[src/rtl/itlb_refill_ctrl_pkg.sv]
// rtl/itlb_refill_ctrl_pkg.sv - shared types and widths for the ITLB refill controller
package mms_pkg;

    localparam int ITLB_ASID_WD = 9;
    localparam int ITLB_VPN_WD  = 20;

    typedef logic [ITLB_VPN_WD-1:0]  vpn_t;
    typedef logic [ITLB_ASID_WD-1:0] asid_t;

    typedef enum logic [2:0] {
        ST_IDLE,
        ST_REQ,
        ST_WAIT,
        ST_FILL,
        ST_DRAIN
    } itlb_refill_state_e;

    typedef struct packed {
        asid_t asid;
        vpn_t  vpn;
    } ptw_req_t;

    typedef struct packed {
        logic g;
        logic fault;
    } ptw_resp_t;

endpackage

[src/rtl/itlb_refill_ctrl_if.sv]
// rtl/itlb_refill_ctrl_if.sv - page-table walker request/response bundle
interface itlb_refill_ctrl_if
    import mms_pkg::*;
#(
    parameter int ASID_WD = ITLB_ASID_WD,
    parameter int VPN_WD  = ITLB_VPN_WD
);
    logic               ptw_req_valid_o;
    logic               ptw_req_ready_i;
    logic [ASID_WD-1:0] ptw_req_asid_o;
    logic [VPN_WD-1:0]  ptw_req_vpn_o;
    logic               ptw_resp_valid_i;
    logic               ptw_resp_g_i;
    logic               ptw_resp_fault_i;

    modport master (
        output ptw_req_valid_o, ptw_req_asid_o, ptw_req_vpn_o,
        input  ptw_req_ready_i, ptw_resp_valid_i, ptw_resp_g_i, ptw_resp_fault_i
    );

    modport slave (
        input  ptw_req_valid_o, ptw_req_asid_o, ptw_req_vpn_o,
        output ptw_req_ready_i, ptw_resp_valid_i, ptw_resp_g_i, ptw_resp_fault_i
    );
endinterface

[src/rtl/itlb_refill_ctrl_victim_sel.sv]
// rtl/itlb_refill_ctrl_victim_sel.sv - first-invalid victim picker with round-robin fallback
module itlb_victim_sel #(
    parameter int ENTRIES = 8,
    localparam int RR_WD  = $clog2(ENTRIES)
) (
    input  logic [ENTRIES-1:0] valid_vec,
    input  logic [RR_WD-1:0]   rr,
    output logic [ENTRIES-1:0] victim,
    output logic               all_valid
);
    logic found;

    // Lowest free slot wins; only a completely full array falls back to rr.
    always_comb begin
        victim    = '0;
        found     = 1'b0;
        all_valid = &valid_vec;
        if (all_valid) begin
            victim[rr] = 1'b1;
        end else begin
            for (int i = 0; i < ENTRIES; i++) begin
                if (!valid_vec[i] && !found) begin
                    victim[i] = 1'b1;
                    found     = 1'b1;
                end
            end
        end
    end
endmodule

[src/rtl/itlb_refill_ctrl.sv]
// rtl/itlb_refill_ctrl.sv - ITLB miss/refill/flush sequencer; optional ITLB_PERF_CNT_EN hit/miss counters
module itlb_refill_ctrl
    import mms_pkg::*;
#(
    parameter int ENTRIES = 8,
    parameter int ASID_WD = ITLB_ASID_WD,
    parameter int VPN_WD  = ITLB_VPN_WD,
    localparam int RR_WD  = $clog2(ENTRIES)
) (
    input  logic               clk_i,
    input  logic               rst_i,
    input  logic               lookup_valid_i,
    input  logic [ASID_WD-1:0] lookup_asid_i,
    input  logic [VPN_WD-1:0]  lookup_vpn_i,
    input  logic [ENTRIES-1:0] hit_vec_i,
    input  logic [ENTRIES-1:0] valid_vec_i,
    input  logic               tlb_flush_i,
    itlb_refill_ctrl_if.master ptw,
    output logic [ENTRIES-1:0] entry_we_o,
    output logic [ASID_WD-1:0] entry_asid_o,
    output logic [VPN_WD-1:0]  entry_vpn_o,
    output logic               entry_g_o,
    output logic               flush_o,
    output logic               stall_o,
`ifdef ITLB_PERF_CNT_EN
    output logic [31:0]        hit_cnt_o,
    output logic [31:0]        miss_cnt_o,
`endif
    output logic               fault_o
);
    itlb_refill_state_e state_q, state_d;
    logic [ASID_WD-1:0] asid_q;
    logic [VPN_WD-1:0]  vpn_q;
    logic               g_q;
    logic               fault_q;
    logic [RR_WD-1:0]   rr_q;
    logic [ENTRIES-1:0] victim;
    logic               all_valid;
    logic               miss;
    logic               resp_ok;

    assign miss    = (state_q == ST_IDLE) && lookup_valid_i && !(|hit_vec_i) && !tlb_flush_i;
    assign resp_ok = (state_q == ST_WAIT) && ptw.ptw_resp_valid_i && !tlb_flush_i;

    assign ptw.ptw_req_valid_o = (state_q == ST_REQ);
    assign ptw.ptw_req_asid_o  = asid_q;
    assign ptw.ptw_req_vpn_o   = vpn_q;
    assign entry_asid_o        = asid_q;
    assign entry_vpn_o         = vpn_q;
    assign entry_g_o           = g_q;
    assign flush_o             = tlb_flush_i;
    assign fault_o             = fault_q;

    itlb_victim_sel #(.ENTRIES(ENTRIES)) u_victim_sel (
        .valid_vec (valid_vec_i),
        .rr        (rr_q),
        .victim    (victim),
        .all_valid (all_valid)
    );

    // Next state plus write-enable/stall; a flush aborts or drains any walk in flight.
    always_comb begin
        state_d    = state_q;
        entry_we_o = '0;
        stall_o    = (state_q != ST_IDLE) || miss;
        unique case (state_q)
            ST_IDLE:  if (miss) state_d = ST_REQ;
            ST_REQ: begin
                if (tlb_flush_i)                 state_d = ptw.ptw_req_ready_i ? ST_DRAIN : ST_IDLE;
                else if (ptw.ptw_req_ready_i)    state_d = ST_WAIT;
            end
            ST_WAIT: begin
                if (ptw.ptw_resp_valid_i)        state_d = (tlb_flush_i || ptw.ptw_resp_fault_i) ? ST_IDLE : ST_FILL;
                else if (tlb_flush_i)            state_d = ST_DRAIN;
            end
            ST_FILL: begin
                if (!tlb_flush_i) entry_we_o = victim;
                state_d = ST_IDLE;
            end
            ST_DRAIN: if (ptw.ptw_resp_valid_i) state_d = ST_IDLE;
            default:  state_d = ST_IDLE;
        endcase
    end

    // State, captured miss payload, fault pulse and round-robin pointer.
    always_ff @(posedge clk_i) begin
        if (rst_i) begin
            state_q <= ST_IDLE;
            asid_q  <= '0;
            vpn_q   <= '0;
            g_q     <= 1'b0;
            fault_q <= 1'b0;
            rr_q    <= '0;
        end else begin
            state_q <= state_d;
            fault_q <= resp_ok && ptw.ptw_resp_fault_i;
            if (miss) begin
                asid_q <= lookup_asid_i;
                vpn_q  <= lookup_vpn_i;
            end
            if (resp_ok && !ptw.ptw_resp_fault_i) g_q <= ptw.ptw_resp_g_i;
            if (tlb_flush_i)                            rr_q <= '0;
            else if (state_q == ST_FILL && all_valid)   rr_q <= rr_q + RR_WD'(1);
        end
    end

`ifdef ITLB_PERF_CNT_EN
    // Saturating lookup statistics; flushes leave them alone.
    always_ff @(posedge clk_i) begin
        if (rst_i) begin
            hit_cnt_o  <= '0;
            miss_cnt_o <= '0;
        end else begin
            if (state_q == ST_IDLE && lookup_valid_i && (|hit_vec_i) && hit_cnt_o != 32'hFFFF_FFFF)
                hit_cnt_o <= hit_cnt_o + 32'd1;
            if (miss && miss_cnt_o != 32'hFFFF_FFFF)
                miss_cnt_o <= miss_cnt_o + 32'd1;
        end
    end
`endif
endmodule

[src/flat_wrapper.sv]
// flat-port wrapper written by rule: the top's interface ports become plain ports
module itlb_refill_ctrl_flat import mms_pkg::*;
#(
    parameter int ENTRIES = 8,
    parameter int ASID_WD = ITLB_ASID_WD,
    parameter int VPN_WD  = ITLB_VPN_WD,
    localparam int RR_WD  = $clog2(ENTRIES)
)
  (clk_i, rst_i, lookup_valid_i, lookup_asid_i, lookup_vpn_i, hit_vec_i, valid_vec_i, tlb_flush_i, entry_we_o, entry_asid_o, entry_vpn_o, entry_g_o, flush_o, stall_o, fault_o, ptw_ptw_req_valid_o, ptw_ptw_req_asid_o, ptw_ptw_req_vpn_o, ptw_ptw_req_ready_i, ptw_ptw_resp_valid_i, ptw_ptw_resp_g_i, ptw_ptw_resp_fault_i);
  itlb_refill_ctrl_if #(.ASID_WD(ASID_WD), .VPN_WD(VPN_WD)) ptw_i ();
  input  logic clk_i;
  input  logic rst_i;
  input  logic lookup_valid_i;
  input  logic [ASID_WD-1:0] lookup_asid_i;
  input  logic [VPN_WD-1:0] lookup_vpn_i;
  input  logic [ENTRIES-1:0] hit_vec_i;
  input  logic [ENTRIES-1:0] valid_vec_i;
  input  logic tlb_flush_i;
  output logic [ENTRIES-1:0] entry_we_o;
  output logic [ASID_WD-1:0] entry_asid_o;
  output logic [VPN_WD-1:0] entry_vpn_o;
  output logic entry_g_o;
  output logic flush_o;
  output logic stall_o;
  output logic fault_o;
  output wire logic [$bits(ptw_i.ptw_req_valid_o)-1:0] ptw_ptw_req_valid_o;
  output wire logic [$bits(ptw_i.ptw_req_asid_o)-1:0] ptw_ptw_req_asid_o;
  output wire logic [$bits(ptw_i.ptw_req_vpn_o)-1:0] ptw_ptw_req_vpn_o;
  input wire logic [$bits(ptw_i.ptw_req_ready_i)-1:0] ptw_ptw_req_ready_i;
  input wire logic [$bits(ptw_i.ptw_resp_valid_i)-1:0] ptw_ptw_resp_valid_i;
  input wire logic [$bits(ptw_i.ptw_resp_g_i)-1:0] ptw_ptw_resp_g_i;
  input wire logic [$bits(ptw_i.ptw_resp_fault_i)-1:0] ptw_ptw_resp_fault_i;
  assign ptw_ptw_req_valid_o = ptw_i.ptw_req_valid_o;
  assign ptw_ptw_req_asid_o = ptw_i.ptw_req_asid_o;
  assign ptw_ptw_req_vpn_o = ptw_i.ptw_req_vpn_o;
  assign ptw_i.ptw_req_ready_i = ptw_ptw_req_ready_i;
  assign ptw_i.ptw_resp_valid_i = ptw_ptw_resp_valid_i;
  assign ptw_i.ptw_resp_g_i = ptw_ptw_resp_g_i;
  assign ptw_i.ptw_resp_fault_i = ptw_ptw_resp_fault_i;
  itlb_refill_ctrl #(.ENTRIES(ENTRIES), .ASID_WD(ASID_WD), .VPN_WD(VPN_WD)) u_core (.clk_i(clk_i), .rst_i(rst_i), .lookup_valid_i(lookup_valid_i), .lookup_asid_i(lookup_asid_i), .lookup_vpn_i(lookup_vpn_i), .hit_vec_i(hit_vec_i), .valid_vec_i(valid_vec_i), .tlb_flush_i(tlb_flush_i), .ptw(ptw_i), .entry_we_o(entry_we_o), .entry_asid_o(entry_asid_o), .entry_vpn_o(entry_vpn_o), .entry_g_o(entry_g_o), .flush_o(flush_o), .stall_o(stall_o), .fault_o(fault_o));
endmodule
[config.mk]
export PLATFORM = ihp-sg13g2
export DESIGN_NAME = itlb_refill_ctrl_flat
export DESIGN_NICKNAME = d
export VERILOG_FILES = /design/src/rtl/itlb_refill_ctrl_pkg.sv /design/src/rtl/itlb_refill_ctrl_if.sv /design/src/rtl/itlb_refill_ctrl_victim_sel.sv /design/src/rtl/itlb_refill_ctrl.sv /design/src/flat_wrapper.sv
export SDC_FILE = /design/constraint.sdc
export NUM_CORES = 1
export LEC_CHECK = 0
export ABC_AREA = 1
export BUFFER_PORTS_ARGS = -buffer_cell sg13g2_buf_2
export CORE_UTILIZATION = 30
export DETAILED_ROUTE_END_ITERATION = 10
export GPL_ROUTABILITY_DRIVEN = 0
export SLEW_MARGIN = 20
export SYNTH_ARGS = -nofsm -noshare
export SYNTH_HDL_FRONTEND = slang
export SYNTH_SLANG_ARGS = --single-unit
[constraint.sdc]
create_clock -name clk_i -period 0.94 [get_ports clk_i]
set_input_delay 0.047 -clock clk_i [delete_from_list [all_inputs] [get_ports clk_i]]
set_output_delay 0.047 -clock clk_i [all_outputs]
set_load 0.02 [all_outputs]
# Word level (Yosys, flattened, before mapping)
# Index checks and enable logic that the tools add are counted.
# totals
ff_bits	37
latchBits	0
ram_bits	0
romBits	0
output_inout_bits	71
word_cells	93
mem_count	0
# op_classes
add_sub_neg	1
n_mul	0
div_mod_pow	0
magnitude_cmp	2
n_eq_ne	8
shifts	0
mux	35
n_bitwise	0
n_reduce_logical	41
# op_table
operator	n
two-way mux 8 bit	3
two-way mux 1 bit	22
two-way mux 3 bit	7
zero test 1 bit	17
logical AND 1 bit	16
one-hot mux 3 bit (4 select lines)	1
AND reduction 8 bit	1
OR reduction 8 bit	1
== test 3 x 2 -> 1 bit (second input constant)	2
less-than comparator 3 x 4 -> 1 bit (second input constant)	1
AND reduction 4 bit	1
adder 3 x 1 -> 3 bit (second input constant)	1
demux 1 bit (select 3 bit)	1
== test 3 x 1 -> 1 bit (second input constant)	1
== test 3 bit (second input constant)	1
greater-or-equal comparator 3 x 1 -> 1 bit (second input constant)	1
zero test 3 bit	1
!= test 3 x 2 -> 1 bit (second input constant)	1
!= test 3 bit (second input constant)	1
nonzero test 3 bit	1
logical OR 1 bit	2
two-way mux 2 bit	1
!= test 2 x 1 -> 1 bit (second input constant)	1
!= test 2 bit (second input constant)	1
OR reduction 2 bit	1

# Longest topological paths before layout
# Gate-level depths: netlist (run 1).
# logic_depth
depth_word	32
mapped_depth	9
ltp_nobuf	9

# Modules after synthesis
# Synthesis (run 1) repeated with hierarchy kept, for this count alone.
# unflattened
hier_cells	284
hier_area_um2	4093.2
# by_module_without_submodules
module	instances	cells_per_inst	area_each_um2	seq_area_each_um2
itlb_refill_ctrl	1	245	3759.4	1812.6
itlb_victim_sel	1	39	333.8	0.0

# Least setup slack after synthesis (run 1)
# No wires, ideal clock.
# synth_timing
path_kind	register to register
from	reg u_core.state_q[0]
to	reg u_core.state_q[2]
setup_time_ns	0.123
t_arrival_ns	0.775
t_required_ns	0.817
slack_ns	0.042
path_stages_with_launch	7
n_path_buf	0
path_cell_list	dfrbpq_1 inv_2 nor3_1 nand3_1 nand2_1 nor2_1 nor2_1
# synth_lines
element	line	source
start: declaration	itlb_refill_ctrl.sv:31	itlb_refill_state_e state_q, state_d;
start signal: assignment	itlb_refill_ctrl.sv:95	state_q <= state_d;
== test 3 x 1 -> 1 bit (*)	-	
named net ptw_ptw_req_valid_o	flat_wrapper.sv:26	output wire logic [$bits(ptw_i.ptw_req_valid_o)-1:0] ptw_ptw_req_valid_o;
!= test 3 x 2 -> 1 bit (no line)	-	
AND reduction 4 bit (no line)	-	
# Mark *: on every way through the listed nets, which the timed path passes. The rest lies on a longest branch.
# A chain may end at the register's enable or synchronous reset.

# Worst setup path after layout (run 1)
# layout_timing
from	reg u_core.state_q[1]
to	out stall_o
# layout_via
elab_chain_cells	5
# layout_lines
element	line	source
zero test 3 bit	itlb_refill_ctrl.sv:42	assign miss = (state_q == ST_IDLE) && lookup_valid_i && !(|hit_vec_i) && !tlb_flush_i;
logical AND 1 bit (3 in series)	itlb_refill_ctrl.sv:42	
logical OR 1 bit (*)	itlb_refill_ctrl.sv:65	stall_o = (state_q != ST_IDLE) || miss;
end: declaration	flat_wrapper.sv:24	output logic stall_o;
# Every way passes the cells marked *; elsewhere a longest branch is shown, timed or not.

==> results.env, run 1 <==
VIA_COUNT_OF_THE_FIRST_GLOBAL_ROUTING_PASS=2239
FINAL_LAYOUT_SIZE_SUFFIX_GT1_SHARE_PCT=43.4
REMAINING_DRC_ERRORS=0
TIMING.RR.START='u_core.state_q[1]'
MIN_PATH_CELLS=3
CTS_INSERTED_BUFFERS=9
TIMING.MAX_SLEW.REL_SLACK_PCT=93.5
CRIT_PATH_TOP_DELAY_CELL='dfrbpq_2'
CRITPATHCAPTURETYPE='primary output'
TIMING.CRITICAL_PATH.CELLS='inv_4 > nand3_1 > nor2_2 > nand2_2 > buf_2 > nand2_2 > buf_2 > buf_8'
MAX_FREQ_GHz=0.984
PLACEMENT.SETUP.WORST_SLACK_NS=-0.0650
CTS.SINKS=37
DIE_H_UM=146
DIE-AREA_UM2=21300
CLK_ROOT_BUFFER_CELL='buf_4'
RUN_STATUS='complete, but fails checks'
SETUP_SKEW_AFTER_LAYOUT_NS=0.00574
NUM_IO_PINS=124
WORST_R2R_ENDPOINT='u_core.state_q[0]'
CP_SLOWEST_STAGE_DELAY_NS=0.20
DP_HPWL_MM=7.70
CTS.HTREE.LEVELS=3
WORST_SETUP_PATH_STARTPOINT='u_core.state_q[1]'
STAGES_ON_THE_WORST_SETUP_PATH=8
ANTENNA_FOUND_INITIAL=0
LARGEST_NET_DEGREE_AT_THE_START_OF_GLOBAL_ROUTING=9
SETUP_VIOL_COUNT_FINAL=40
ANTENNA-DIODE-COUNT=0
MOSTFREQUENTLAYOUTCELL='buf_2'
LEAKAGEPOWER_nW=433
CTS_TREE='done'
ANTENNA_LEFT=0
PEAKVDDDROP_V=0.00859
SYNTH-SEQ-AREA-SHARE_PCT=49.0
STARTING_DENSITY_OF_THE_CORE_PCT=30.6
WORST-ENDPOINT-ARRIVAL_NS=0.97
AREA_GROWTH_PCT=51.8
SYNTHESIS.INSTANCES=269
GRT_PASS1_WL_MM=14.2
DRV_FANOUT=0
DESIGN.CORE.AREA_UM2=12100
FIN_WORST_HOLD_SLACK_NS=0.0196
OVERFLOW=0
LEAST_MARGIN_PIN_SLEW_NS=0.163
DRT-VIAS-PER-INSTANCE=4.76
SYNTH_AREA_UM2=3700
WORSTPATHREQUIRED_NS=0.89
DIE-WIDTH_UM=146
MAX-CLOCK-PATH-BUFFERS=2
POWER.DENSITY_CELL_AREA_nW_PER_UM2=706
SYN_AREA_PER_CELL_UM2=13.8
WORST-R2R-CELL-COUNT=9
CAPTURING_ELEMENT_OF_THE_WORST_SETUP_PATH='stall_o'
METAL3WIRELENGTH_MM=3.69
RSZ0062_AT_GRT='true'
FAILED_CHECKS='negative setup slack'
TIMING_WORST_SETUP_PATH_TYPE='reg2out'
WL_PER_CELL_UM=21.0
TIMING.FINAL.CRIT_PERIOD_NS=1.02
YOSYS.CELL_TYPES.COUNT=23
TOP_CELL_FAMILY_BY_DELAY_ON_THE_CRITICAL_PATH='simple AND/OR/NAND/NOR gates'
MOST-COMMON-LAYOUT-CELLS='131 x buf_2, 46 x inv_1, 37 x tiehi'
TIMING.FINAL.MAX_SLEW_VIOLATIONS=0
TIMING_HOLD_VIOLATIONS_FINAL=0
POST-ROUTE-UTIL_PCT=46.4
HOLD_PATH.CLASS='in2reg'
SETUP.REG_TO_REG.WORST_SLACK_NS=-0.08
WORST-PATH-MAX-FANOUT=4
FIRST_PASS_ITERS=4
PORT_BUFFERS=123
VIAS=2129
POSTSYNTHREGISTERBITS=37
NETS=499
WORSTSKEWPAIRLATENCY_NS=0.22
METAL2WIRELENGTH_MM=5.62
FINAL_MIN_PERIOD_OVER_CLOCK_PERIOD_PCT=108
MAXCAPVIOLCOUNT=0
WL_MM=9.37
CLOCK_PIN_SLEW_OF_THE_REGISTERS_ON_THE_WORST_CASE_SETUP_AND_HOLD_PATHS_NS=0.04
N_TAP_CELL=0
GRT.TOTAL_USAGE_PCT=5.95
DR_WL_METAL4_UM=39
DRTITER0DRC=75
FIN_TOTAL_PWR_mW=3.97
YOSYS_WARNINGS=1
FINAL.SETUP.WORST_SLACK_NS=-0.0765
STARTPOINT_TYPE='flip-flop'
COUNT_OF_STANDARD_CELL_ROWS=29
COUNT_OF_BUFFER_AND_INVERTER_CELLS_ON_THE_CRITICAL_PATH=4
==> Yosys cell counts (all sizes together) <==
| cell type | number | area share [%] |
|---|---|---|
| a21oi | 40 | 9.8 |
| nor2b | 5 | 1.4 |
| inv | 47 | 7.1 |
| nor3 | 8 | 2.4 |
| nand2b | 3 | 0.74 |
| nand3b | 3 | 1.0 |
| nand4 | 5 | 1.5 |
| nor2 | 20 | 4.1 |
| nand2 | 16 | 3.3 |
| tiehi | 1 | 0.20 |
| nand3 | 13 | 3.2 |
| and2 | 1 | 0.25 |
| buf | 39 | 8.4 |
| dfrbpq | 37 | 49 |
| o21ai | 31 | 7.6 |
==> state kept, by name, indices dropped and copies added, names as in the netlist <==
| signal | count |
|---|---|
| u_core.entry_vpn_o | 20 |
| u_core.entry_asid_o | 9 |
| u_core.fault_o | 1 |
| u_core.rr_q | 3 |
| u_core.entry_g_o | 1 |
| u_core.state_q | 3 |
==> cells by family after synthesis <==
| group | synth area share, % |
|---|---|
| AOI/OAI and AO/OA | 17.4 |
| buffers and inverters | 15.5 |
| DFF | 49.0 |
| other | 0.196 |
| and+or+nand+nor | 17.9 |
==> repair_timing <==
action                                 CTS  global route
hold buffers                             2             1
pin swaps                                9             6
endpoints found under the hold margin    2             1
resized for setup                       31            14
setup buffers                           10             4
setup endpoints to repair               43            46
==> cell type report <==
| type | instances | area (um2) |
|---|---|---|
| multi-input combinational | 145 | 1420 |
| clock inverter | 3 | 16.3 |
| inverter | 47 | 270 |
| timing repair buffer | 169 | 1690 |
| sequential | 37 | 1820 |
| fill | 770 | 6490 |
| tie | 37 | 269 |
| clock buffer | 9 | 131 |
==> layer usage <==
metal   up-vias  track usage, %  share of wire [%]
Metal1     1189               -                  -
Metal2      922            15.9                 60
Metal3       14            8.78                 39
Metal4        4               0               0.42
Metal5        -               0               0.26
==> tightest hold or removal path: cells and delay by family <==
kind | cells | cell delay [ns]
buf+inv | 1 | 0.06
compound gates | 2 | 0.11
==> per-stage QoR <==
| stage | std cells | area [um2] | setup TNS, ns |
|---|---|---|---|
| 6_report | 447 | 5620 | -1.92 |
| 5_1_grt | 447 | 5620 | -5.25 |
| 4_1_cts | 442 | 5510 | -3.04 |
| 3_5_place_dp | 419 | 5110 | -0.744 |
| 3_3_place_gp | 419 | 5110 | -0.0286 |
| 2_1_floorplan | 305 | 3960 | 0 |
==> power by group <==
part           total (mW)  switching [mW]  internal (mW)
Combinational       0.983           0.492          0.491
Sequential           2.25          0.0291           2.23
Clock               0.728           0.368          0.360
Total                3.97           0.888           3.08
==> worst min-delay path by stage <==
stage	startpoint	end
final	lookup_vpn_i[0]	u_core.entry_vpn_o[0]
after global routing	lookup_vpn_i[0]	u_core.entry_vpn_o[0]
after CTS	lookup_vpn_i[0]	u_core.entry_vpn_o[0]
after detailed placement	ptw_ptw_resp_g_i	u_core.entry_g_o
after global placement	ptw_ptw_resp_g_i	u_core.entry_g_o
after floorplan	ptw_ptw_resp_g_i	u_core.entry_g_o
Note: power is estimated with default switching activity, not from simulation.
==> run 2, diff against run 1 <==
--- a/config.mk
+++ b/config.mk
@@ -7,6 +7,7 @@
 export LEC_CHECK = 0
 export ABC_AREA = 1
 export BUFFER_PORTS_ARGS = -buffer_cell sg13g2_buf_2
+export CORE_MARGIN = 22
 export CORE_UTILIZATION = 30
 export DETAILED_ROUTE_END_ITERATION = 10
 export GPL_ROUTABILITY_DRIVEN = 0
==> results.env, run 2 (synthesis gave the netlist of run 1 again) <==
FINAL-SEQ-AREA_UM2=1820  # about the same
COUNT_OF_STANDARD_CELL_ROWS=29  # unchanged
CLOCK_PIN_SLEW_OF_THE_REGISTERS_ON_THE_WORST_CASE_SETUP_AND_HOLD_PATHS_NS=0.05  # was 0.04 ns
METAL3_USAGE_PCT=8.89  # was 8.78%
MAXCAPVIOLCOUNT=0  # unchanged
REMAINING_DRC_ERRORS=0  # unchanged
GRT.TOTAL_USAGE_PCT=5.57  # was 5.95%
FINAL_MIN_PERIOD_OVER_CLOCK_PERIOD_PCT=110  # was 108%
SETUP_SKEW_AFTER_LAYOUT_NS=0.00737  # was 0.00574 ns
TIMING.FINAL.MAX_SLEW_VIOLATIONS=0  # unchanged
FIN_WORST_HOLD_SLACK_NS=0.0175  # was 0.0196 ns
GR-USAGE-METAL4_PCT=0  # unchanged
WORSTPATHREQUIRED_NS=1.06  # was 0.89 ns
FAILED_CHECKS='negative setup slack'  # unchanged
MOST-COMMON-LAYOUT-CELLS='130 x buf_2, 45 x inv_1, 37 x tiehi'  # was 131 x buf_2, 46 x inv_1, 37 x tiehi
TIMING_HOLD_VIOLATIONS_FINAL=0  # unchanged
TIMING.FINAL.CRIT_PERIOD_NS=1.03  # was 1.02 ns
CTS_INSERTED_BUFFERS=9  # unchanged
WL_MM=10.2  # was 9.37 mm
DIE_H_UM=155  # was 146 um
POST-ROUTE-UTIL_PCT=47.5  # was 46.4%
WL_PER_CELL_UM=22.3  # was 21.0 um
DIE-WIDTH_UM=155  # was 146 um
MIN_FROM='lookup_asid_i[8]'  # was lookup_vpn_i[0]
STARTING_DENSITY_OF_THE_CORE_PCT=30.4  # was 30.6%
CLK_ROOT_BUFFER_CELL='buf_4'  # unchanged
WORSTSKEWPAIRLATENCY_NS=0.22  # about the same
DRV_FANOUT=0  # unchanged
STARTPOINT_TYPE='flip-flop'  # unchanged
DRT-VIAS-PER-INSTANCE=4.65  # was 4.76
ANTENNA_FOUND_INITIAL=0  # unchanged
P_CLK_SHARE_PCT=18.8  # was 18.4%
ANTENNA-DIODE-COUNT=0  # unchanged
HOLD_PATH.CLASS='in2reg'  # unchanged
N_TAP_CELL=0  # unchanged
ANTENNA_LEFT=0  # unchanged
NET-SWITCHING-POWER_uW=917  # was 888 uW
SHARE_COMB_OF_TOTAL_POWER_PCT=24.6  # was 24.8%
SETUP_VIOL_COUNT_FINAL=42  # was 40
PLACE.DETAILED.INSTANCES=429  # was 419
VIA_COUNT_OF_THE_FIRST_GLOBAL_ROUTING_PASS=2196  # was 2239
POST_ROUTE_STANDARD_CELL_AREA_EXCLUDING_FILLERS_UM2=5780  # was 5620 um2
DIE-AREA_UM2=24000  # was 21300 um2
CTS.HTREE.LEVELS=3  # unchanged
AREA_GROWTH_PCT=56.2  # was 51.8%
TIMING_WORST_SETUP_PATH_TYPE='reg2reg'  # was reg2out
RSZ0062_AT_GRT='true'  # unchanged
MAX_FFS_PER_REGISTER=20  # unchanged
NETS=512  # was 499
NUM_IO_PINS=124  # unchanged
LEAKAGEPOWER_nW=428  # was 433 nW
MULTI_INPUT_AREA_UM2=1420  # about the same
PORT_BUFFERS=123  # unchanged
WORST-ENDPOINT-ARRIVAL_NS=1.15  # was 0.97 ns
MOSTFREQUENTLAYOUTCELL='buf_2'  # unchanged
GLOBAL_ROUTE_TRACK_USAGE_ON_METAL2_PCT=14.0  # was 15.9%
DRTITER0DRC=61  # was 75
PEAKVDDDROP_V=0.0148  # was 0.00859 V
POWER.DENSITY_CELL_AREA_nW_PER_UM2=692  # was 706 nW/um2
POWER_SWITCHING_SHARE_PCT=22.9  # was 22.4%
DP_HPWL_MM=8.36  # was 7.70 mm
RUN_STATUS='complete, but fails checks'  # unchanged
FILLERINSTANCES=761  # was 770
DPL_CELL_AREA_UM2=5150  # was 5110 um2
MAX-CLOCK-PATH-BUFFERS=2  # unchanged
STDCELL_COUNT=460  # was 447
WORST_SETUP_PATH_STARTPOINT='u_core.state_q[1]'  # unchanged
DESIGN.CORE.AREA_UM2=12200  # was 12100 um2
LARGEST_NET_DEGREE_AT_THE_START_OF_GLOBAL_ROUTING=9  # unchanged
FINAL_LAYOUT_SIZE_SUFFIX_GT1_SHARE_PCT=43.5  # was 43.4%
CRITPATHCAPTURETYPE='flip-flop'  # was primary output
CTS_TREE='done'  # unchanged
SHARE_SEQ_OF_TOTAL_POWER_PCT=56.6  # was 56.9%
POWER_REPORT.INTERNAL_TOTAL_mW=3.08  # about the same
TIMING.RR.START='u_core.state_q[1]'  # unchanged
MAX_FREQ_GHz=0.969  # was 0.984 GHz
FINAL.SETUP.WORST_SLACK_NS=-0.0921  # was -0.0765 ns
OVERFLOW=0  # unchanged
VIAS=2139  # was 2129
TIMING.MAX_SLEW.REL_SLACK_PCT=91.1  # was 93.5%
WORST-PATH-MAX-FANOUT=4  # unchanged
CTS.SINKS=37  # unchanged
FIRST_PASS_ITERS=4  # unchanged
GRT_PASS1_WL_MM=14.8  # was 14.2 mm
LEAST_MARGIN_PIN_SLEW_NS=0.222  # was 0.163 ns
GR-MAX-USAGE-LAYER='Metal2'  # unchanged
SETUP_TOTAL_NEGATIVE_SLACK_NS=-2.04  # was -1.92 ns
run 2: worst paths after layout:
path,slack (ns),end,depth (start not counted)
hold / removal,0.02,u_core.entry_asid_o[8],3
hold reg to reg,0.30,u_core.entry_asid_o[2],2
setup / recovery,-0.09,u_core.state_q[0],9
setup reg to reg,-0.09,u_core.state_q[0],9
run 2: power groups by stage:
stage	sequential (mW)	clock (mW)	combinational, mW
final	2.27	0.753	0.982
after global routing	2.26	0.869	1.07
after CTS	2.26	0.802	0.871
after detailed placement	2.28	0	0.710
after global placement	2.27	0	0.694
after floorplan	2.28	0	0.388
run 2: what timing repair did:
action / CTS / global route
hold endpoints to repair: 2 / 1
pin swaps: 3 / 14
setup endpoints to repair: 46 / 46
hold buffers: 2 / 1
resized for setup: 19 / 34
setup buffers: 5 / 14
run 2: layout make-up:
type	instances	share of cell area, %
clock inverters	3	0.283
clock buffers	9	2.26
repair buffers	182	31.8
multi-input cells	145	24.6
flip-flops and latches	37	31.6
inverters	47	4.77
tie cells	37	4.65
run 2: worst max-delay path: stages, from the launching register on:
cell      delay [ns]
dfrbpq_2        0.21
inv_4           0.03
buf_1           0.07
nor3_2          0.12
buf_1           0.10
nand3_1         0.09
nor2b_2         0.12
nand2_2         0.04
nand2_1         0.05
nor2b_2         0.08
run 2: stage by stage:
step	worst slack (ns)	total power, mW
detailed placement	-0.0842	2.99
CTS	-0.123	3.93
global route	-0.177	4.20
finish	-0.0921	4.00
global placement	-0.0544	2.97
floorplan	0.0421	2.67
run 2: metal layers:
layer | vias to the layer above | wire [um]
Metal1 | 1213 | -
Metal4 | 0 | 71
Metal3 | 6 | 4490
Metal5 | - | 0
Metal2 | 920 | 5690
==> run 3, diff against run 2 <==
--- a/config.mk
+++ b/config.mk
@@ -5,7 +5,6 @@
 export SDC_FILE = /design/constraint.sdc
 export NUM_CORES = 1
 export LEC_CHECK = 0
-export ABC_AREA = 1
 export BUFFER_PORTS_ARGS = -buffer_cell sg13g2_buf_2
 export CORE_MARGIN = 22
 export CORE_UTILIZATION = 30
==> results.env, run 3 <==
N_TAP_CELL=0  # unchanged
METAL3WIRELENGTH_MM=5.05  # was 4.49 mm
POSTSYNTHREGISTERBITS=37  # unchanged
FINAL_LAYOUT_SIZE_SUFFIX_GT1_SHARE_PCT=41.2  # was 43.5%
SYNTH_COMMON_CELLS='38 x a21oi_1, 38 x buf_1, 37 x dfrbpq_1'  # was 45 x inv_1, 40 x a21oi_1, 37 x dfrbpq_1
DRV_FANOUT=0  # unchanged
CLOCK_PIN_SLEW_OF_THE_REGISTERS_ON_THE_WORST_CASE_SETUP_AND_HOLD_PATHS_NS=0.05  # about the same
GRT_PASS1_WL_MM=17.8  # was 14.8 mm
LARGEST_NET_DEGREE_AT_THE_START_OF_GLOBAL_ROUTING=9  # unchanged
MAX_FFS_PER_REGISTER=20  # unchanged
HOLD_PATH.CLASS='in2reg'  # unchanged
WORSTPATHREQUIRED_NS=0.89  # was 1.06 ns
SYNTH_TOP_CELL_AREA_SHARE_PCT=46.5  # was 49.0%
CTS.HTREE.LEVELS=3  # unchanged
STARTING_DENSITY_OF_THE_CORE_PCT=31.3  # was 30.4%
SYNTHESIS.INSTANCES=264  # was 269
LEAKAGEPOWER_nW=430  # was 428 nW
MAXCAPVIOLCOUNT=0  # unchanged
MOSTFREQUENTLAYOUTCELL='buf_2'  # unchanged
GRT.TOTAL_USAGE_PCT=6.47  # was 5.57%
DIE_H_UM=158  # was 155 um
DRT-VIAS-PER-INSTANCE=5.22  # was 4.65
DP_HPWL_MM=9.21  # was 8.36 mm
DESIGN.CORE.AREA_UM2=12500  # was 12200 um2
DRTITER0DRC=121  # was 61
P_CLK_SHARE_PCT=23.8  # was 18.8%
FAILED_CHECKS='negative setup slack'  # unchanged
SYNTHDOMINANTAREACELLTYPE='dfrbpq_1'  # unchanged
MAX-CLOCK-PATH-BUFFERS=2  # unchanged
METAL2WIRELENGTH_MM=6.81  # was 5.69 mm
SYNTH_AREA_UM2=3900  # was 3700 um2
CTS_INSERTED_BUFFERS=9  # unchanged
POSTSYNTH.TOPFLOPCELL='dfrbpq_1'  # unchanged
SYNTH-SEQ-AREA-SHARE_PCT=46.5  # was 49.0%
COUNT_OF_STANDARD_CELL_ROWS=29  # unchanged
CP_SLOWEST_STAGE_DELAY_NS=0.20  # was 0.21 ns
RUN_STATUS='complete, but fails checks'  # unchanged
SHARE_COMB_OF_TOTAL_POWER_PCT=7.6  # was 24.6%
CTS.SINKS=37  # unchanged
PEAKVDDDROP_V=0.00541  # was 0.0148 V
DR_WL_METAL4_UM=149  # was 71 um
TOP_CELL_FAMILY_BY_DELAY_ON_THE_CRITICAL_PATH='simple AND/OR/NAND/NOR gates'  # unchanged
POWER_REPORT.INTERNAL_TOTAL_mW=2.62  # was 3.08 mW
SYN_AREA_PER_CELL_UM2=14.8  # was 13.8 um2
NET-SWITCHING-POWER_uW=478  # was 917 uW
YOSYS-TOP-CELLS-AREA='dfrbpq_1 47%, a21oi_1 8.8%, nand3_1 8.1%, o21ai_1 7.4%, buf_1 7.1%'  # was dfrbpq_1 49%, a21oi_1 9.8%, o21ai_1 7.6%, inv_1 6.6%, buf_1 6.5%
DR.MAX_LAYER_USED='Metal4'  # unchanged
PORT_BUFFERS=123  # unchanged
VIAS=2442  # was 2139
DIE-WIDTH_UM=158  # was 155 um
COUNT_OF_BUFFER_AND_INVERTER_CELLS_ON_THE_CRITICAL_PATH=1  # was 3
STARTPOINT_TYPE='flip-flop'  # unchanged
WORST-PATH-MAX-FANOUT=3  # was 4
TIMING_WORST_SETUP_PATH_TYPE='reg2out'  # was reg2reg
TIMING_HOLD_VIOLATIONS_FINAL=0  # unchanged
REMAINING_DRC_ERRORS=0  # unchanged
CTS_TREE='done'  # unchanged
MAX_FREQ_GHz=0.997  # was 0.969 GHz
OVERFLOW=0  # unchanged
SETUP_VIOL_COUNT_FINAL=37  # was 42
CLK_ROOT_BUFFER_CELL='buf_4'  # unchanged
POWER.DENSITY_CELL_AREA_nW_PER_UM2=499  # was 692 nW/um2
RSZ0062_AT_GRT='true'  # unchanged
WL_PER_CELL_UM=25.7  # was 22.3 um
DIE-AREA_UM2=25000  # was 24000 um2
CRITPATHCAPTURETYPE='primary output'  # was flip-flop
VIA_COUNT_OF_THE_FIRST_GLOBAL_ROUTING_PASS=2566  # was 2196
POST-ROUTE-UTIL_PCT=49.8  # was 47.5%
MOST-COMMON-LAYOUT-CELLS='138 x buf_2, 37 x tiehi, 35 x nand3_1, 35 x a21oi_1'  # was 130 x buf_2, 45 x inv_1, 37 x tiehi
ANTENNA-DIODE-COUNT=0  # unchanged
POWER_SWITCHING_SHARE_PCT=15.4  # was 22.9%
SHARE_SEQ_OF_TOTAL_POWER_PCT=68.6  # was 56.6%
CRIT_PATH_TOP_DELAY_CELL='dfrbpq_2'  # unchanged
TIMING.CRITICAL_PATH.CELLS='nor2b_2 > nand2_2 > or3_1 > a21oi_2 > buf_2'  # was inv_4 > buf_1 > nor3_2 > buf_1 > nand3_1 > nor2b_2 > nand2_2 > nand2_1 > nor2b_2
YOSYS_WARNINGS=1  # unchanged
NETS=520  # was 512
WORST-ENDPOINT-ARRIVAL_NS=0.96  # was 1.15 ns
FINAL.SETUP.WORST_SLACK_NS=-0.0627  # was -0.0921 ns
TIMING.MAX_SLEW.REL_SLACK_PCT=92.8  # was 91.1%
FINAL_MIN_PERIOD_OVER_CLOCK_PERIOD_PCT=107  # was 110%
WORSTSKEWPAIRLATENCY_NS=0.23  # was 0.22 ns
WL_MM=12.0  # was 10.2 mm
AREA_GROWTH_PCT=59.5  # was 56.2%
TIMING.FINAL.CRIT_PERIOD_NS=1.00  # was 1.03 ns
SETUP_SKEW_AFTER_LAYOUT_NS=0.00934  # was 0.00737 ns
NUM_IO_PINS=124  # unchanged
ANTENNA_FOUND_INITIAL=0  # unchanged
YOSYS.CELL_TYPES.COUNT=30  # was 23
TIMING.FINAL.MAX_SLEW_VIOLATIONS=0  # unchanged
ANTENNA_LEFT=0  # unchanged
FIRST_PASS_ITERS=4  # unchanged
FIN_TOTAL_PWR_mW=3.10  # was 4.00 mW
LEAST_MARGIN_PIN_SLEW_NS=0.180  # was 0.222 ns
==> run 3: layout make-up <==
class | instances | area (um2)
Inverter | 5 | 27.2
Tie cell | 37 | 269
Clock inverter | 3 | 16.3
Fill cell | 758 | 6250
Sequential cell | 37 | 1820
Timing Repair Buffer | 206 | 2230
Multi-Input combinational cell | 171 | 1720
Clock buffer | 9 | 131
==> run 3: worst paths after layout <==
check / startpoint / endpoint / slack (ns) / cells after the start
worst min register to register: u_core.entry_vpn_o[3] / u_core.entry_vpn_o[3] / 0.32 / 2
worst max register to register: u_core.state_q[1] / u_core.entry_vpn_o[19] / -0.04 / 8
worst min-delay path: lookup_vpn_i[18] / u_core.entry_vpn_o[18] / 0.002 / 3
worst max-delay path: u_core.state_q[0] / entry_we_o[6] / -0.06 / 5
==> run 3: power groups by stage <==
stage / logic (mW) / registers [mW] / clock network, mW
finish: 0.236 / 2.13 / 0.739
floorplan: 0.0534 / 2.15 / 0
detailed placement: 0.159 / 2.15 / 0
global placement: 0.157 / 2.15 / 0
CTS: 0.221 / 2.13 / 0.770
global route: 0.258 / 2.12 / 0.840
==> run 3: repair_timing <==
action / in CTS / in global routing
setup buffers: 7 / 2
endpoints found under the setup margin: 37 / 46
hold buffers: 23 / 3
pin swaps: 9 / 21
hold endpoints to repair: 24 / 3
gates resized for setup: 26 / 17
==> run 3: kinds of logic after synthesis <==
family / after synthesis / share of synthesized area (%)
AOI/OAI and AO/OA: 73 / 17.3
xor gates and xnor gates: 3 / 1.12
buffers and inverters: 55 / 11.8
DFF: 37 / 46.5
muxes: 2 / 0.931
other: 1 / 0.186
and+or+nand+nor: 93 / 22.2
==> run 3: per-stage QoR <==
| step | setup WS [ns] | instances | setup TNS, ns | hold WS [ns] | instance area, um2 |
|---|---|---|---|---|---|
| after global routing | -0.151 | 468 | -3.83 | 0.00191 | 6220 |
| after floorplan | 0.0130 | 300 | 0 | 0.133 | 4160 |
| after global placement | -0.0585 | 421 | -1.18 | 0.227 | 5380 |
| final | -0.0627 | 468 | -0.672 | 0.00189 | 6220 |
| after detailed placement | -0.0944 | 421 | -1.84 | 0.229 | 5380 |
| after CTS | -0.0598 | 463 | -0.458 | 0.000606 | 6060 |
==> run 3: metal layers <==
layer,vias up,global-route usage (%)
Metal1,1294,-
Metal2,1097,16.2
Metal3,51,10.4
Metal4,0,0
Metal5,-,0
==> run 3: worst register-to-register path, delay by kind of cell (launching register included) <==
family                 cells  stage delay (ns)
AO/OA/AOI/OAI              2             0.18
buffers and inverters      5             0.39
flip-flops                 1             0.19
AND/OR/NAND/NOR            1             0.07
